$ cat src/rtl/uart_pkg.sv
// Shared types and helpers for the parametrised UART receiver.
`timescale 1ns/1ps
package uart_pkg;

  // Receiver frame-tracking states.
  typedef enum logic [2:0] {
    IDLE,
    START,
    DATA,
    PARITY,
    STOP,
    BREAK
  } rx_state_e;

  // Parity options. The numeric order matches the PARITY_MODE parameter (0/1/2).
  typedef enum logic [1:0] {
    PAR_NONE,
    PAR_EVEN,
    PAR_ODD
  } parity_e;

  // 2-of-3 majority vote used to decide each bit.
  function automatic logic maj3(input logic a, input logic b, input logic c);
    return (a & b) | (a & c) | (b & c);
  endfunction

endpackage

$ cat src/rtl/uart_bit_sync.sv
// Two-flop synchroniser for the asynchronous serial line.
// It resets to 1 so that a line in reset looks idle.
`timescale 1ns/1ps
module uart_bit_sync (
  input  logic clk,
  input  logic reset,
  input  logic rxd,
  output logic rxd_s
);

  logic meta;

  // Shift the raw line through two flops to resolve metastability.
  always_ff @(posedge clk or posedge reset) begin
    if (reset) begin
      meta  <= 1'b1;
      rxd_s <= 1'b1;
    end else begin
      // NOTE: non-blocking assignments keep this a true two-stage pipeline; blocking would collapse it to one flop.
      meta  <= rxd;
      rxd_s <= meta;
    end
  end

endmodule

$ cat src/rtl/uart_rx_param.sv
// Parametrised UART receiver.
// Features:
//  - configurable data width, parity and number of stop bits;
//  - 3-sample majority vote per bit;
//  - parity, framing, overrun and break reporting;
//  - valid/ready output.
`timescale 1ns/1ps
module uart_rx_param
  import uart_pkg::*;
#(
  parameter int CLK_FREQ    = 50_000_000,
  parameter int BAUD_RATE   = 1_000_000,
  parameter int DATA_BITS   = 8,
  parameter int PARITY_MODE = 0,
  parameter int STOP_BITS   = 1
) (
  input  logic                 clk,
  input  logic                 reset,
  input  logic                 rxd,
  output logic [DATA_BITS-1:0] rx_data,
  output logic                 rx_valid,
  input  logic                 rx_ready,
  output logic                 parity_err,
  output logic                 frame_err,
  output logic                 overrun_err,
  output logic                 break_det,
  output logic                 busy
);

  localparam int DIV   = CLK_FREQ / BAUD_RATE;
  localparam int MID   = DIV / 2;
  localparam int CNT_W = $clog2(DIV);

  localparam parity_e PAR_CFG = (PARITY_MODE == 1) ? PAR_EVEN :
                                (PARITY_MODE == 2) ? PAR_ODD  : PAR_NONE;

  localparam logic [CNT_W-1:0] CNT_LAST = CNT_W'(DIV - 1);
  localparam logic [CNT_W-1:0] CNT_SA   = CNT_W'(MID - 1);
  localparam logic [CNT_W-1:0] CNT_SB   = CNT_W'(MID);
  localparam logic [CNT_W-1:0] CNT_DEC  = CNT_W'(MID + 1);
  localparam logic [3:0]       DATA_LST = 4'(DATA_BITS - 1);
  localparam logic [3:0]       STOP_LST = 4'(STOP_BITS - 1);

  // Reject configurations the sampling scheme cannot support.
  if (DIV < 8) begin : g_div_check
    $error("uart_rx_param: CLK_FREQ/BAUD_RATE must be at least 8");
  end
  if (DATA_BITS < 5 || DATA_BITS > 9) begin : g_bits_check
    $error("uart_rx_param: DATA_BITS must be 5..9");
  end
  if (STOP_BITS < 1 || STOP_BITS > 2) begin : g_stop_check
    $error("uart_rx_param: STOP_BITS must be 1 or 2");
  end
  if (PARITY_MODE < 0 || PARITY_MODE > 2) begin : g_par_check
    $error("uart_rx_param: PARITY_MODE must be 0, 1 or 2");
  end

  rx_state_e            state, state_next;
  logic                 rxd_s;
  logic                 armed;
  logic [CNT_W-1:0]     sample_cnt;
  logic [3:0]           bit_cnt;
  logic                 samp_a, samp_b;
  logic [DATA_BITS-1:0] shift_reg;
  logic                 par_bit;
  logic                 parity_err_next;
  logic                 frame_err_next;

  logic bit_end, decide, vote;
  logic last_data, first_stop, last_stop;
  logic par_expect, break_hit, commit, frame_err_final;

  uart_bit_sync u_sync (
    .clk   (clk),
    .reset (reset),
    .rxd   (rxd),
    .rxd_s (rxd_s)
  );

  assign bit_end    = (sample_cnt == CNT_LAST);
  assign decide     = (sample_cnt == CNT_DEC);
  assign vote       = maj3(samp_a, samp_b, rxd_s);
  assign last_data  = (bit_cnt == DATA_LST);
  assign first_stop = (bit_cnt == 4'd0);
  assign last_stop  = (bit_cnt == STOP_LST);

  // Arm on the first idle level after reset, so a frame already in flight is ignored.
  always_ff @(posedge clk or posedge reset) begin
    if (reset)      armed <= 1'b0;
    else if (rxd_s) armed <= 1'b1;
  end

  // State register.
  always_ff @(posedge clk or posedge reset) begin
    if (reset) state <= IDLE;
    else       state <= state_next;
  end

  // Next-state logic.
  always_comb begin
    // NOTE: the default assignment up front guarantees every path drives state_next, so no latch is inferred.
    state_next = state;
    case (state)
      IDLE:   if (armed && !rxd_s) state_next = START;
      START: begin
        if (decide && vote) state_next = IDLE;   // line went back high: glitch
        else if (bit_end)   state_next = DATA;
      end
      DATA:   if (bit_end && last_data)
                state_next = (PAR_CFG == PAR_NONE) ? STOP : PARITY;
      PARITY: if (bit_end) state_next = STOP;
      STOP: begin
        if (break_hit)   state_next = BREAK;
        else if (commit) state_next = IDLE;
      end
      BREAK:  if (rxd_s) state_next = IDLE;
      default: state_next = IDLE;
    endcase
  end

  // Output/decode logic: status, parity expectation, and frame end events.
  always_comb begin
    busy            = (state != IDLE);
    par_expect      = (PAR_CFG == PAR_ODD) ? ~^shift_reg : ^shift_reg;
    break_hit       = (state == STOP) && decide && first_stop && (shift_reg == '0) &&
                      ((PAR_CFG == PAR_NONE) || !par_bit) && !vote;
    commit          = (state == STOP) && decide && last_stop && !break_hit;
    frame_err_final = frame_err_next | ~vote;
  end

  // Bit timing, sample capture, data shifting and error accumulation for the current frame.
  always_ff @(posedge clk or posedge reset) begin
    if (reset) begin
      sample_cnt      <= '0;
      bit_cnt         <= '0;
      samp_a          <= 1'b1;
      samp_b          <= 1'b1;
      shift_reg       <= '0;
      par_bit         <= 1'b0;
      parity_err_next <= 1'b0;
      frame_err_next  <= 1'b0;
    end else if (state == IDLE || state == BREAK) begin
      sample_cnt      <= '0;
      bit_cnt         <= '0;
      par_bit         <= 1'b0;
      parity_err_next <= 1'b0;
      frame_err_next  <= 1'b0;
    end else begin
      sample_cnt <= bit_end ? '0 : sample_cnt + 1'b1;
      if (sample_cnt == CNT_SA) samp_a <= rxd_s;
      if (sample_cnt == CNT_SB) samp_b <= rxd_s;

      // bit_cnt counts data bits in DATA, then restarts to count stop bits in STOP.
      if (bit_end && state == DATA)
        bit_cnt <= last_data ? 4'd0 : bit_cnt + 4'd1;
      else if (bit_end && state == STOP)
        bit_cnt <= bit_cnt + 4'd1;

      if (decide) begin
        case (state)
          DATA:   shift_reg <= {vote, shift_reg[DATA_BITS-1:1]};
          PARITY: begin
            par_bit         <= vote;
            parity_err_next <= (vote != par_expect);
          end
          STOP:   if (!vote) frame_err_next <= 1'b1;
          default: ;
        endcase
      end
    end
  end

  // Output register and valid/ready handshake, with overrun and break pulses.
  always_ff @(posedge clk or posedge reset) begin
    if (reset) begin
      rx_data     <= '0;
      rx_valid    <= 1'b0;
      parity_err  <= 1'b0;
      frame_err   <= 1'b0;
      overrun_err <= 1'b0;
      break_det   <= 1'b0;
    end else begin
      overrun_err <= 1'b0;
      break_det   <= break_hit;
      if (rx_valid && rx_ready) rx_valid <= 1'b0;
      if (commit) begin
        if (!rx_valid || rx_ready) begin
          rx_data    <= shift_reg;
          parity_err <= parity_err_next;
          frame_err  <= frame_err_final;
          rx_valid   <= 1'b1;
        end else begin
          overrun_err <= 1'b1;     // consumer still holds the previous frame
        end
      end
    end
  end

endmodule

$ cat config.mk
export PLATFORM = ihp-sg13g2
export DESIGN_NAME = uart_rx_param
export DESIGN_NICKNAME = d
export VERILOG_FILES = /design/src/rtl/uart_pkg.sv /design/src/rtl/uart_bit_sync.sv /design/src/rtl/uart_rx_param.sv
export SDC_FILE = /design/constraint.sdc
export NUM_CORES = 1
export LEC_CHECK = 0
export BUFFER_PORTS_ARGS = -buffer_cell sg13g2_buf_4
export CAP_MARGIN = 20
export CORE_MARGIN = 18
export CORE_UTILIZATION = 63
export DETAILED_ROUTE_END_ITERATION = 10
export GPL_TIMING_DRIVEN = 0
export PLACE_DENSITY = 0.93
export SLEW_MARGIN = 20
export SYNTH_ARGS = -nofsm -noshare
export SYNTH_HDL_FRONTEND = slang
export SYNTH_SLANG_ARGS = --single-unit
$ cat constraint.sdc
create_clock -name clk -period 2.1 [get_ports clk]
set_input_delay 0.315 -clock clk [delete_from_list [all_inputs] [get_ports clk]]
set_output_delay 0.315 -clock clk [all_outputs]
set_load 0.01 [all_outputs]
# ---- Word level (Yosys, flattened, before mapping)
# Index checks and enable logic that the tools add are counted.
dict set report word_totals {
  register_bits 41
  inputBits 4
}
dict set report op_classes {
  n_addsub 2
  n_eq_ne 18
  mux 27
  bitwise_logic 8
  reduce_logical 33
}
# cell n
set op_table {}
lappend op_table {{3-bit 2-to-1 mux} 8}
lappend op_table {{6-bit by 5-bit == test with 1-bit output, second input constant} 3}
lappend op_table {{3-bit case mux with 6 select lines} 1}
lappend op_table {{4-bit 2-to-1 mux} 4}
lappend op_table {{1-bit 2-to-1 mux} 12}
lappend op_table {{6-bit 2-to-1 mux} 2}
lappend op_table {{1-bit logical AND} 11}
lappend op_table {{8-bit zero test} 1}
lappend op_table {{2-bit AND reduction} 4}
lappend op_table {{8-bit parity} 1}
lappend op_table {{6-bit by 1-bit adder with 6-bit output, second input constant} 1}
lappend op_table {{3-bit by 2-bit == test with 1-bit output, second input constant} 2}
lappend op_table {{3-bit == test, second input constant} 2}
lappend op_table {{6-bit == test, second input constant} 1}
lappend op_table {{2-bit != test, second input constant} 3}
lappend op_table {{3-bit != test, second input constant} 2}
lappend op_table {{3-bit AND reduction} 2}
lappend op_table {{6-bit AND reduction} 1}
lappend op_table {{2-bit nonzero test} 3}
lappend op_table {{3-bit nonzero test} 2}
lappend op_table {{4-bit by 1-bit adder with 4-bit output, second input constant} 1}
lappend op_table {{4-bit by 3-bit == test with 1-bit output, second input constant} 1}
lappend op_table {{1-bit zero test} 4}
lappend op_table {{4-bit zero test} 1}
lappend op_table {{8 further kinds} 15}

# ---- Longest topological paths before layout
# Gate-level depths: netlist (run 1).
dict set report depth {
  ltp_word 10
  depth_mapped 7
  mapped_depth_nobuf 5
}

# ---- By module
# Synthesis (run 1) repeated with hierarchy kept, for this count alone.
dict set report hier_totals {
  hier_cells 198
  hier_area_um2 3735.7
}
# module instances cells_each area_per_inst_um2 seq_area_each_um2
set modules_own_cells {}
lappend modules_own_cells {uart_rx_param 1 193 3615.9 1910.6}
lappend modules_own_cells {uart_bit_sync 1 5 119.8 98.0}

# ---- Worst setup path after synthesis (run 1)
# No wires, ideal clock.
dict set report synth_timing {
  path_type {reg2reg}
  start {register sample_cnt[2]}
  end {register rx_data[3]}
  arrival_time_ns 1.081
  t_required_ns 1.978
  slack_ns 0.897
  path_stages_with_launch 8
  n_path_buf 2
  period_less_slack_ns 1.203
  path_cell_list {dfrbpq_1 -> nand2b_2 -> buf_8 -> or3_1 -> or4_1 -> nor2b_2 -> buf_8 -> mux2_1}
}
dict set report synth_between {
  elab_chain_cells 8
}
# item line_no
set synth_rtl {}
lappend synth_rtl {{start, declared} uart_rx_param.sv:61} ;# logic [CNT_W-1:0] sample_cnt;
lappend synth_rtl {{start signal, assigned} uart_rx_param.sv:149} ;# sample_cnt <= bit_end ? '0 : sample_cnt + 1'b1;
lappend synth_rtl {{6-bit by 5-bit == test with 1-bit output (*)} uart_rx_param.sv:81} ;# assign decide = (sample_cnt == CNT_DEC);
lappend synth_rtl {{1-bit logical AND (*) (2 in a row)} {uart_rx_param.sv:125, uart_rx_param.sv:127}}
lappend synth_rtl {{1-bit logical AND} uart_rx_param.sv:125} ;# break_hit = (state == STOP) && decide && first_stop && (shift_reg == '0) &&
lappend synth_rtl {{1-bit logical AND} uart_rx_param.sv:126} ;# ((PAR_CFG == PAR_NONE) || !par_bit) && !vote;
lappend synth_rtl {{1-bit zero test} uart_rx_param.sv:127} ;# commit = (state == STOP) && decide && last_stop && !break_hit;
lappend synth_rtl {{1-bit logical AND (*)} uart_rx_param.sv:127}
lappend synth_rtl {{2-bit AND reduction (no line) (*)} n/a}
lappend synth_rtl {{end signal, assigned} uart_rx_param.sv:188} ;# rx_data <= shift_reg;
lappend synth_rtl {{end, declared} uart_rx_param.sv:20} ;# output logic [DATA_BITS-1:0] rx_data,
# Every way passes the cells marked *; elsewhere a longest branch is shown, timed or not.
# A chain may end at the register's enable or synchronous reset.

# ---- Worst setup path after layout (run 1)
dict set report layout_timing {
  start {register state[0]}
  end {register rx_data[6]}
}
dict set report layout_between {
  elab_chain_cells 8
}
# item line_no
set layout_rtl {}
lappend layout_rtl {{start, declared} uart_rx_param.sv:58} ;# rx_state_e state, state_next;
lappend layout_rtl {{start signal, assigned} uart_rx_param.sv:96} ;# else state <= state_next;
lappend layout_rtl {{3-bit == test (*)} {uart_rx_param.sv:125, uart_rx_param.sv:127}}
lappend layout_rtl {{1-bit logical AND (*) (2 in a row)} {uart_rx_param.sv:125, uart_rx_param.sv:127}}
lappend layout_rtl {{1-bit logical AND} uart_rx_param.sv:125}
lappend layout_rtl {{1-bit logical AND} uart_rx_param.sv:126}
lappend layout_rtl {{1-bit zero test} uart_rx_param.sv:127}
lappend layout_rtl {{1-bit logical AND (*)} uart_rx_param.sv:127}
lappend layout_rtl {{2-bit AND reduction (no line) (*)} n/a}
# Marks and branches as above.

==> results of run 1 <==
-- worst register-to-register path: stages (launching register included) --
cell,delay [ps]
dfrbpq_1,180
buf_2,80
buf_1,140
nor2_1,140
nand2_1,100
or4_1,260
nor2b_2,80
buf_8,90
buf_1,210
mux2_1,230
-- synthesized netlist by cell type --
master and count:
a21o_1 1, a21oi_1 8, a21oi_2 1, a221oi_1 1, a22oi_1 3, and2_1 2, and3_1 1, buf_1 3
buf_2 3, buf_8 2, dfrbpq_1 41, inv_1 12, mux2_1 22, nand2_1 15, nand2_2 1, nand2b_1 5
nand2b_2 3, nand3_1 8, nand4_1 4, nor2_1 14, nor2b_1 2, nor2b_2 1, nor3_1 4, nor3_2 1
nor4_1 5, nor4_2 2, o21ai_1 14, or2_1 1, or2_2 1, or3_1 1, or3_2 1, or4_1 5
xnor2_1 10, xor2_1 2
-- logic make-up (layout without fill, tap and decap cells) --
kind of cell | Yosys count | after routing | synth area share [%]
mux | 22 | 22 | 10.6
xor+xnor | 12 | 12 | 4.61
simple gates | 77 | 77 | 20.1
flops | 41 | 41 | 53.2
compound gates | 28 | 28 | 7.25
buf+inv | 20 | 66 | 4.28
-- power by group through the flow --
stage,clock network [µW],logic [µW],registers [µW]
after CTS,357,369,1150
after floorplan,0,275,1160
final,347,372,1150
after global routing,393,416,1160
after detailed placement,0,366,1170
after global placement,0,344,1170
-- layer usage --
| layer | up-vias | GRT usage [%] |
|---|---|---|
| Metal5 | - | 0 |
| Metal4 | 0 | 0 |
| Metal3 | 42 | 10.0 |
| Metal2 | 691 | 20.4 |
| Metal1 | 819 | - |
-- layout make-up --
cell class / instances / area share (%)
sequential: 41 / 46.9
timing repair buffer: 30 / 7.96
inverter: 12 / 1.52
multi-input combinational: 139 / 37.5
clock buffer: 9 / 3.05
buffer: 8 / 2.24
clock inverter: 7 / 0.889
-- placed cells by master (no fill, tap or decap), types with 8 or more instances in the layout --
master    instances
buf_4            26
a21oi_1           8
buf_1            16
inv_1            19
nand2_1          15
xnor2_1          10
o21ai_1          14
nand3_1           8
nor2_1           14
dfrbpq_1         41
mux2_1           22
-- stage by stage --
step | total power [µW] | hold slack [ps]
CTS | 1880 | 193
floorplan | 1430 | 184
global route | 1970 | 181
finish | 1870 | 196
detailed placement | 1530 | 184
global placement | 1510 | 185
-- how the worst max path moves through the flow --
| stage | startpoint | endpoint | slack, ps | depth (start not counted) |
|---|---|---|---|---|
| floorplan | reset | armed$_DFFE_PP0P_ | 860 | 1 |
| global placement | reset | bit_cnt[1]$_DFFE_PP0P_ | 560 | 2 |
| detailed placement | state[0]$_DFFE_PP0P_ | rx_data[6]$_DFFE_PP0P_ | 510 | 9 |
| CTS | state[0]$_DFFE_PP0P_ | rx_data[6]$_DFFE_PP0P_ | 490 | 9 |
| global route | state[0]$_DFFE_PP0P_ | rx_data[6]$_DFFE_PP0P_ | 340 | 9 |
| finish | state[0]$_DFFE_PP0P_ | rx_data[6]$_DFFE_PP0P_ | 490 | 9 |
==> flow_summary.json, run 1 <==
{
  "fin_crit_sh_pct": 76.8,
  "layoutNonFillerInstCount": 246,
  "nWellTaps": 0,
  "r2r-start": "state[0]$_DFFE_PP0P_",
  "powerDensity_nw_per_um2": 437,
  "dieHeight_um": 113,
  "setup_viol": 0,
  "vdd_ir_drop_max_v": 0.00347,
  "clkLatencyLatePin_ps": 230,
  "crit_top_cell": "buf_1",
  "crit_path_top_delay_cell": "or4_1",
  "place_ws_ps": 509,
  "yosys.area.top_type_share_pct": 53.2,
  "hold_buffers": 0,
  "portBuffers": 17,
  "cts_root_buf": "buf_4",
  "die_w_um": 113,
  "finalInstanceArea_um2": 4290,
  "power_switching_uw": 427,
  "drt_pre_antenna_iters": 4,
  "gp_congestion": 0.453,
  "fmax_ghz": 0.620,
  "fin_util_pct": 73.8,
  "slowest_delay_ps": 260,
  "cp-start-kind": "flip-flop",
  "cts_buffers": 9,
  "ant_nets": 0,
  "htreeDepth": 3,
  "dp_cells": 230,
  "routed.top_layer": "Metal4",
  "io_pins": 18,
  "wl_metal4_um": 160,
  "power.internal_uw": 1450,
  "yosys_warnings": 1,
  "area.sequential_um2": 2010,
  "synth_area_leader_cell": "dfrbpq_1",
  "maxCapViolations": 0,
  "p_clk_share_pct": 18.5,
  "cts_tree": "done",
  "setup_slack_ps": 486,
  "wl_mm": 5.89,
  "worstHoldStart": "u_sync.meta$_DFF_PP1_",
  "drc_errors": 0,
  "route.metal3.wl_mm": 2.41,
  "cp.required_ps": 2210,
  "synth_seq_cells": 41,
  "syn_inst": 200,
  "dp_hpwl_mm": 4.36,
  "path_class": "flip-flop to flip-flop",
  "r2r_slack_ps": 490,
  "placed_cell_area_um2": 4120,
  "outcome": "complete, no violations",
  "hold_violations": 0,
  "nNetsFinal": 245,
  "wl_per_cell_um": 23.9,
  "syn-num-nets": 204,
  "drv_fanout": 0,
  "crit_chain": "buf_2 > buf_1 > nor2_1 > nand2_1 > or4_1 > nor2b_2 > buf_8 > buf_1 > mux2_1",
  "multi_input_area_um2": 1610,
  "ys_seq_area_share_pct": 53.2,
  "clkTransAtPathRegs_ps": 40,
  "metal2_length_mm": 3.32,
  "relSlewSlack_pct": 90.5,
  "clockBufferDepth": 2,
  "crit_fanout": 8,
  "start_util_pct": 65.0,
  "grt_pass1_vias": 1622,
  "finClkSkew_ps": 6.73,
  "die-area_um2": 12900,
  "syn_avg_cell_area_um2": 18.9,
  "rows": 20,
  "coreArea_um2": 5810,
  "whs_path_depth": 0,
  "fillCellCount": 238,
  "grt_util_all_layers_pct": 7.28,
  "drt_iter0_drc": 120,
  "switching_share_pct": 22.8,
  "drv_slew": 0,
  "fin_tns_setup_ps": 0,
  "grt-ovfl-total": 0,
  "area_growth_pct": 13.5,
  "synth.area.top_cells": "dfrbpq_1 (53%), mux2_1 (11%), xnor2_1 (3.8%), o21ai_1 (3.4%), nand2_1 (2.9%)",
  "r2r_end": "rx_data[6]$_DFFE_PP0P_",
  "rsz0062_at_grt": "false",
  "min_period_ps": 1610,
  "ys_types": 34,
  "cp-end-kind": "flip-flop",
  "num_antenna_cells": 0,
  "synth_area_um2": 3780,
  "crit_arrival_ps": 1720,
  "cp_num_buf_inv": 4,
  "reg2reg_depth": 9,
  "grt_max_degree": 9,
  "grt_pass1_wl_mm": 10.1,
  "antenna_found_initial": 0,
  "p_leak_uw": 0.124,
  "postCtsResizedCells": 0,
  "cts_sinks": 41,
  "vias": 1552,
  "hold_path.class": "flip-flop to flip-flop",
  "power_frac_seq_pct": 61.6,
  "vias_per_cell": 6.31,
  "drive_gt1_share_pct": 17.1,
  "power_frac_comb_pct": 19.8,
  "min_to": "u_sync.rxd_s$_DFF_PP1_",
  "worstMarginPinSlew_ps": 239,
  "crit_family": "simple AND/OR/NAND/NOR gates",
  "postCtsSetupBuffers": 0
}
No activity file was read; power rests on OpenSTA's default activity.
==> run 2: changes to the inputs <==
CORE_UTILIZATION = 53   (was 63)
PLACE_DENSITY = 0.84   (was 0.93)
clock period = 1.4 ns   (was 2.1 ns; I/O delays follow)
==> flow_summary.json, run 2 (synthesized netlist as in run 1, its figures left out) <==
{
  "clkTransAtPathRegs_ps": 40,
  "area_growth_pct": 17.4,
  "p_leak_uw": 0.188,
  "metal2_usage_pct": 16.6,
  "drt_pre_antenna_iters": 4,
  "relSlewSlack_pct": 90.7,
  "rows": 22,
  "wl_mm": 5.97,
  "cts_tree": "done",
  "cp-end-kind": "flip-flop",
  "ant_nets": 0,
  "gp_congestion": 0.462,
  "final_common_cell": "dfrbpq_1",
  "cp-start-kind": "flip-flop",
  "nWellTaps": 0,
  "crit_path_top_delay_cell": "or4_1",
  "powerDensity_nw_per_um2": 652,
  "path_class": "flip-flop to flip-flop",
  "cts_root_buf": "buf_4",
  "clkLatencyLatePin_ps": 230,
  "layoutNonFillerInstCount": 255,
  "finClkSkew_ps": 5.13,
  "rsz0062_at_grt": "false",
  "dieHeight_um": 120,
  "hold_path.class": "input port to flip-flop",
  "cts_sinks": 41,
  "maxCapViolations": 0,
  "vias_per_cell": 6.13,
  "worstMarginPinSlew_ps": 234,
  "antenna_found_initial": 0,
  "grt_pass1_wl_mm": 9.93,
  "nNetsFinal": 254,
  "wl_per_cell_um": 23.4,
  "crit_fanout": 8,
  "die-area_um2": 14500,
  "vdd_ir_drop_max_v": 0.00367,
  "cp.required_ps": 1510,
  "coreArea_um2": 6990,
  "r2r-start": "sample_cnt[2]$_DFF_PP0_",
  "slowest_delay_ps": 220,
  "fmax_ghz": 0.757,
  "placed_cell_area_um2": 4120,
  "grt-ovfl-total": 0,
  "drive_gt1_share_pct": 22.4,
  "crit_start": "sample_cnt[2]$_DFF_PP0_",
  "fin_util_pct": 63.5,
  "min_period_ps": 1320,
  "drt_iter0_drc": 167,
  "crit_top_cell": "buf_8",
  "clockBufferDepth": 2,
  "r2r_slack_ps": 80,
  "fin_crit_sh_pct": 94.4,
  "cts_buffers": 9,
  "setup_viol": 0,
  "hold_violations": 0,
  "worstHoldStart": "rxd",
  "drc_errors": 0,
  "wl_metal4_um": 148,
  "htreeDepth": 3,
  "vias": 1564,
  "metal4_usage_pct": 0,
  "portBuffers": 17,
  "drv_slew": 0,
  "start_util_pct": 54.1,
  "grt_use_metal3_pct": 9.00,
  "metal2_length_mm": 3.36,
  "reg2reg_depth": 8,
  "drv_fanout": 0,
  "dp_hpwl_mm": 4.37,
  "grt_max_degree": 9,
  "grt_pass1_vias": 1621,
  "crit_chain": "nand2b_2 > buf_8 > or3_1 > or4_1 > nor2b_2 > buf_8 > buf_8 > mux2_1",
  "crit_arrival_ps": 1430,
  "fillCellCount": 337,
  "grt_util_all_layers_pct": 6.17,
  "whs_path_depth": 2,
  "layout_common_cells": "dfrbpq_1 (40), buf_4 (29), mux2_1 (22), inv_1 (18), buf_1 (17)",
  "route.metal3.wl_mm": 2.47,
  "io_pins": 18,
  "num_antenna_cells": 0,
  "hold_buffers": 0,
  "outcome": "complete, no violations",
  "r2r_end": "rx_data[0]$_DFFE_PP0P_",
  "min_to": "u_sync.meta$_DFF_PP1_",
  "die_w_um": 120,
  "grt-busiest-layer": "Metal2",
  "dp_cells": 230,
  "finalInstanceArea_um2": 4430
}
[run 2: worst max-delay path by stage]
stage | cells past startpoint | slack, ps | endpoint
floorplan | 7 | 200 | rx_data[3]$_DFFE_PP0P_
global placement | 2 | -50 | bit_cnt[3]$_DFFE_PP0P_
detailed placement | 9 | -190 | rx_data[5]$_DFFE_PP0P_
CTS | 8 | 20 | rx_data[1]$_DFFE_PP0P_
global route | 10 | 10 | state[0]$_DFFE_PP0P_
finish | 8 | 80 | rx_data[0]$_DFFE_PP0P_
[run 2: metrics by stage]
stage / power [µW] / setup TNS (ps) / setup slack [ps] / hold slack [ps]
3_5_place_dp: 2300 / -2080 / -190 / 186
2_1_floorplan: 2150 / 0 / 197 / 184
6_report: 2890 / 0 / 78.9 / 96.3
4_1_cts: 2860 / 0 / 17.1 / 91.4
5_1_grt: 3020 / 0 / 12.3 / 78.5
3_3_place_gp: 2270 / -1670 / -48.5 / 185
[run 2: cell type report]
class / instances / area (µm²) / area share (%)
clock inverter: 7 / 38.1 / 0.859
inverter: 12 / 67.1 / 1.51
buffer: 8 / 96.2 / 2.17
sequential: 41 / 2010 / 45.3
clock buffer: 9 / 131 / 2.95
timing repair buffer: 39 / 452 / 10.2
multi-input combinational: 139 / 1640 / 37.0
[run 2: report_power, final]
part	internal (µW)	switching, µW
clock network	251	274
registers	1690	49.4
logic	280	351
[run 2: what timing repair did]
item                       CTS  global route
pin swaps                    4             4
cloned                       0             0
setup endpoints to repair   19            18
gates resized for setup      8            11
setup buffers                8             1
[run 2: layer usage]
layer | vias to the layer above | share of wire, %
Metal1 | 835 | -
Metal5 | - | 0
Metal3 | 29 | 41
Metal2 | 700 | 56
Metal4 | 0 | 2.5
[run 2: worst max-delay path: cells and delay by family, from the launching register on]
kind | cells | cell delay, ps
buffers and inverters | 3 | 250
multiplexers | 1 | 160
flip-flops | 1 | 200
AND/OR/NAND/NOR | 4 | 580
==> run 3: changes to the inputs <==
CELL_PAD_IN_SITES_DETAIL_PLACEMENT = 1   (was unset)
CELL_PAD_IN_SITES_GLOBAL_PLACEMENT = 2   (was unset)
CORE_ASPECT_RATIO = 2   (was unset)
CORE_UTILIZATION = 37   (was 53)
PLACE_DENSITY = 0.83   (was 0.84)
==> flow_summary.json, run 3 (synthesized netlist as in run 1, its figures left out) <==
{
  "fmax_ghz": 0.746,
  "gp_congestion": 0.447,
  "worstMarginPinSlew_ps": 245,
  "wl_metal4_um": 199,
  "clkLatencyLatePin_ps": 170,
  "crit_arrival_ps": 1390,
  "r2r_slack_ps": 60,
  "outcome": "complete, no violations",
  "crit_fanout": 8,
  "fin_util_pct": 46.0,
  "grt_pass1_wl_mm": 11.2,
  "cp-start-kind": "flip-flop",
  "vdd_ir_drop_max_v": 0.00253,
  "min_period_ps": 1340,
  "nNetsFinal": 259,
  "grt-ovfl-total": 0,
  "dieHeight_um": 179,
  "area_growth_pct": 21.1,
  "io_pins": 18,
  "rsz0062_at_grt": "true",
  "nWellTaps": 0,
  "rows": 37,
  "ant_nets": 0,
  "cts_sinks": 41,
  "worstHoldStart": "rxd",
  "grt_util_all_layers_pct": 5.63,
  "total_power_uw": 3200,
  "grt_max_degree": 9,
  "vias": 1604,
  "drc_errors": 0,
  "path_class": "flip-flop to flip-flop",
  "drv_fanout": 0,
  "cp.required_ps": 1450,
  "final_common_cell": "dfrbpq_1",
  "cts_tree": "done",
  "antenna_found_initial": 0,
  "wl_mm": 7.28,
  "fin_tns_setup_ps": 0,
  "maxCapViolations": 0,
  "fin_crit_sh_pct": 95.8,
  "drt_pre_antenna_iters": 4,
  "dp_cells": 230,
  "clockBufferDepth": 2,
  "cp-end-kind": "flip-flop",
  "cts_buffers": 9,
  "route.metal3.wl_mm": 2.47,
  "hold_path.class": "input port to flip-flop",
  "die-area_um2": 19200,
  "crit_start": "sample_cnt[2]$_DFF_PP0_",
  "htreeDepth": 3,
  "r2r-start": "sample_cnt[2]$_DFF_PP0_",
  "start_util_pct": 38.0,
  "hold_violations": 0,
  "drv_slew": 0,
  "num_antenna_cells": 0,
  "wl_per_cell_um": 28.0,
  "setup_viol": 0,
  "metal2_length_mm": 4.61,
  "clkTransAtPathRegs_ps": 30,
  "cts_root_buf": "buf_8",
  "vias_per_cell": 6.17,
  "dp_hpwl_mm": 5.37,
  "coreArea_um2": 9940,
  "powerDensity_nw_per_um2": 701,
  "hold_buffers": 0,
  "p_leak_uw": 0.341,
  "layout_common_cells": "dfrbpq_1 (39), mux2_1 (22), buf_1 (21), inv_1 (18), buf_4 (18)",
  "finClkSkew_ps": 3.04,
  "relSlewSlack_pct": 90.2,
  "drive_gt1_share_pct": 23.1,
  "portBuffers": 17,
  "die_w_um": 107,
  "grt_pass1_vias": 1662,
  "layoutNonFillerInstCount": 260,
  "drt_iter0_drc": 103
}
run 3: cell types whose count changed in the layout (fill, tap and decap cells not counted):
cell      before  now
buf_1         17   21
buf_16         0    1
buf_2          7   10
buf_4         29   18
buf_8          3   11
dfrbpq_1      40   39
dfrbpq_2       1    2
nand2b_1       4    3
nand2b_2       4    5
run 3: per-layer routing:
metal / global-route usage, % / share of wire (%) / vias up
Metal1: - / - / 848
Metal2: 16.7 / 63 / 730
Metal3: 6.87 / 34 / 26
Metal4: 0 / 2.7 / 0
Metal5: 0 / 0 / -
run 3: area by class of cell:
class	instances	area (µm²)
plain buffers	7	74.4
clock buffers	9	212
repair buffers	45	523
inverters	12	67.1
flip-flops and latches	41	2010
clock inverters	7	38.1
fillers	662	5360
multi-input cells	139	1650
run 3: worst paths after layout:
| kind | depth (start not counted) | endpoint |
|---|---|---|
| hold / removal | 2 | u_sync.meta$_DFF_PP1_ |
| setup reg to reg | 8 | rx_data[4]$_DFFE_PP0P_ |
| setup / recovery | 8 | rx_data[4]$_DFFE_PP0P_ |
| max in group asynchronous | 5 | rx_data[4]$_DFFE_PP0P_ |
| hold reg to reg | 0 | u_sync.rxd_s$_DFF_PP1_ |
| min in group asynchronous | 2 | state[0]$_DFFE_PP0P_ |
run 3: worst max-delay path, stage by stage, from the launching register on:
cell and delay (ps):
dfrbpq_2 190, nand2b_2 120, buf_8 90, or3_1 190, or4_1 250, nor2b_2 70, buf_8 90, buf_16 70
mux2_1 150
run 3: through the flow:
step           setup slack, ps  hold slack [ps]  area (µm²)
3_3_place_gp             -92.5              185        4020
3_5_place_dp              -364              185        4120
4_1_cts                   4.09              144        4460
5_1_grt                  -6.56              135        4570
6_report                  58.7              153        4570
2_1_floorplan              197              184        3780
run 3: what timing repair did:
| item | in CTS | in global routing |
|---|---|---|
| setup endpoints to repair | 22 | 21 |
| cloned | 0 | 0 |
| hold endpoints to repair | 0 | 0 |
| gates resized for setup | 14 | 10 |
| setup buffers | 4 | 11 |
| pin swaps | 4 | 5 |
run 3: report_power, final:
part | switching, µW | internal (µW)
Sequential | 48.2 | 1690
Combinational | 379 | 275
Clock | 320 | 487
Total | 747 | 2460
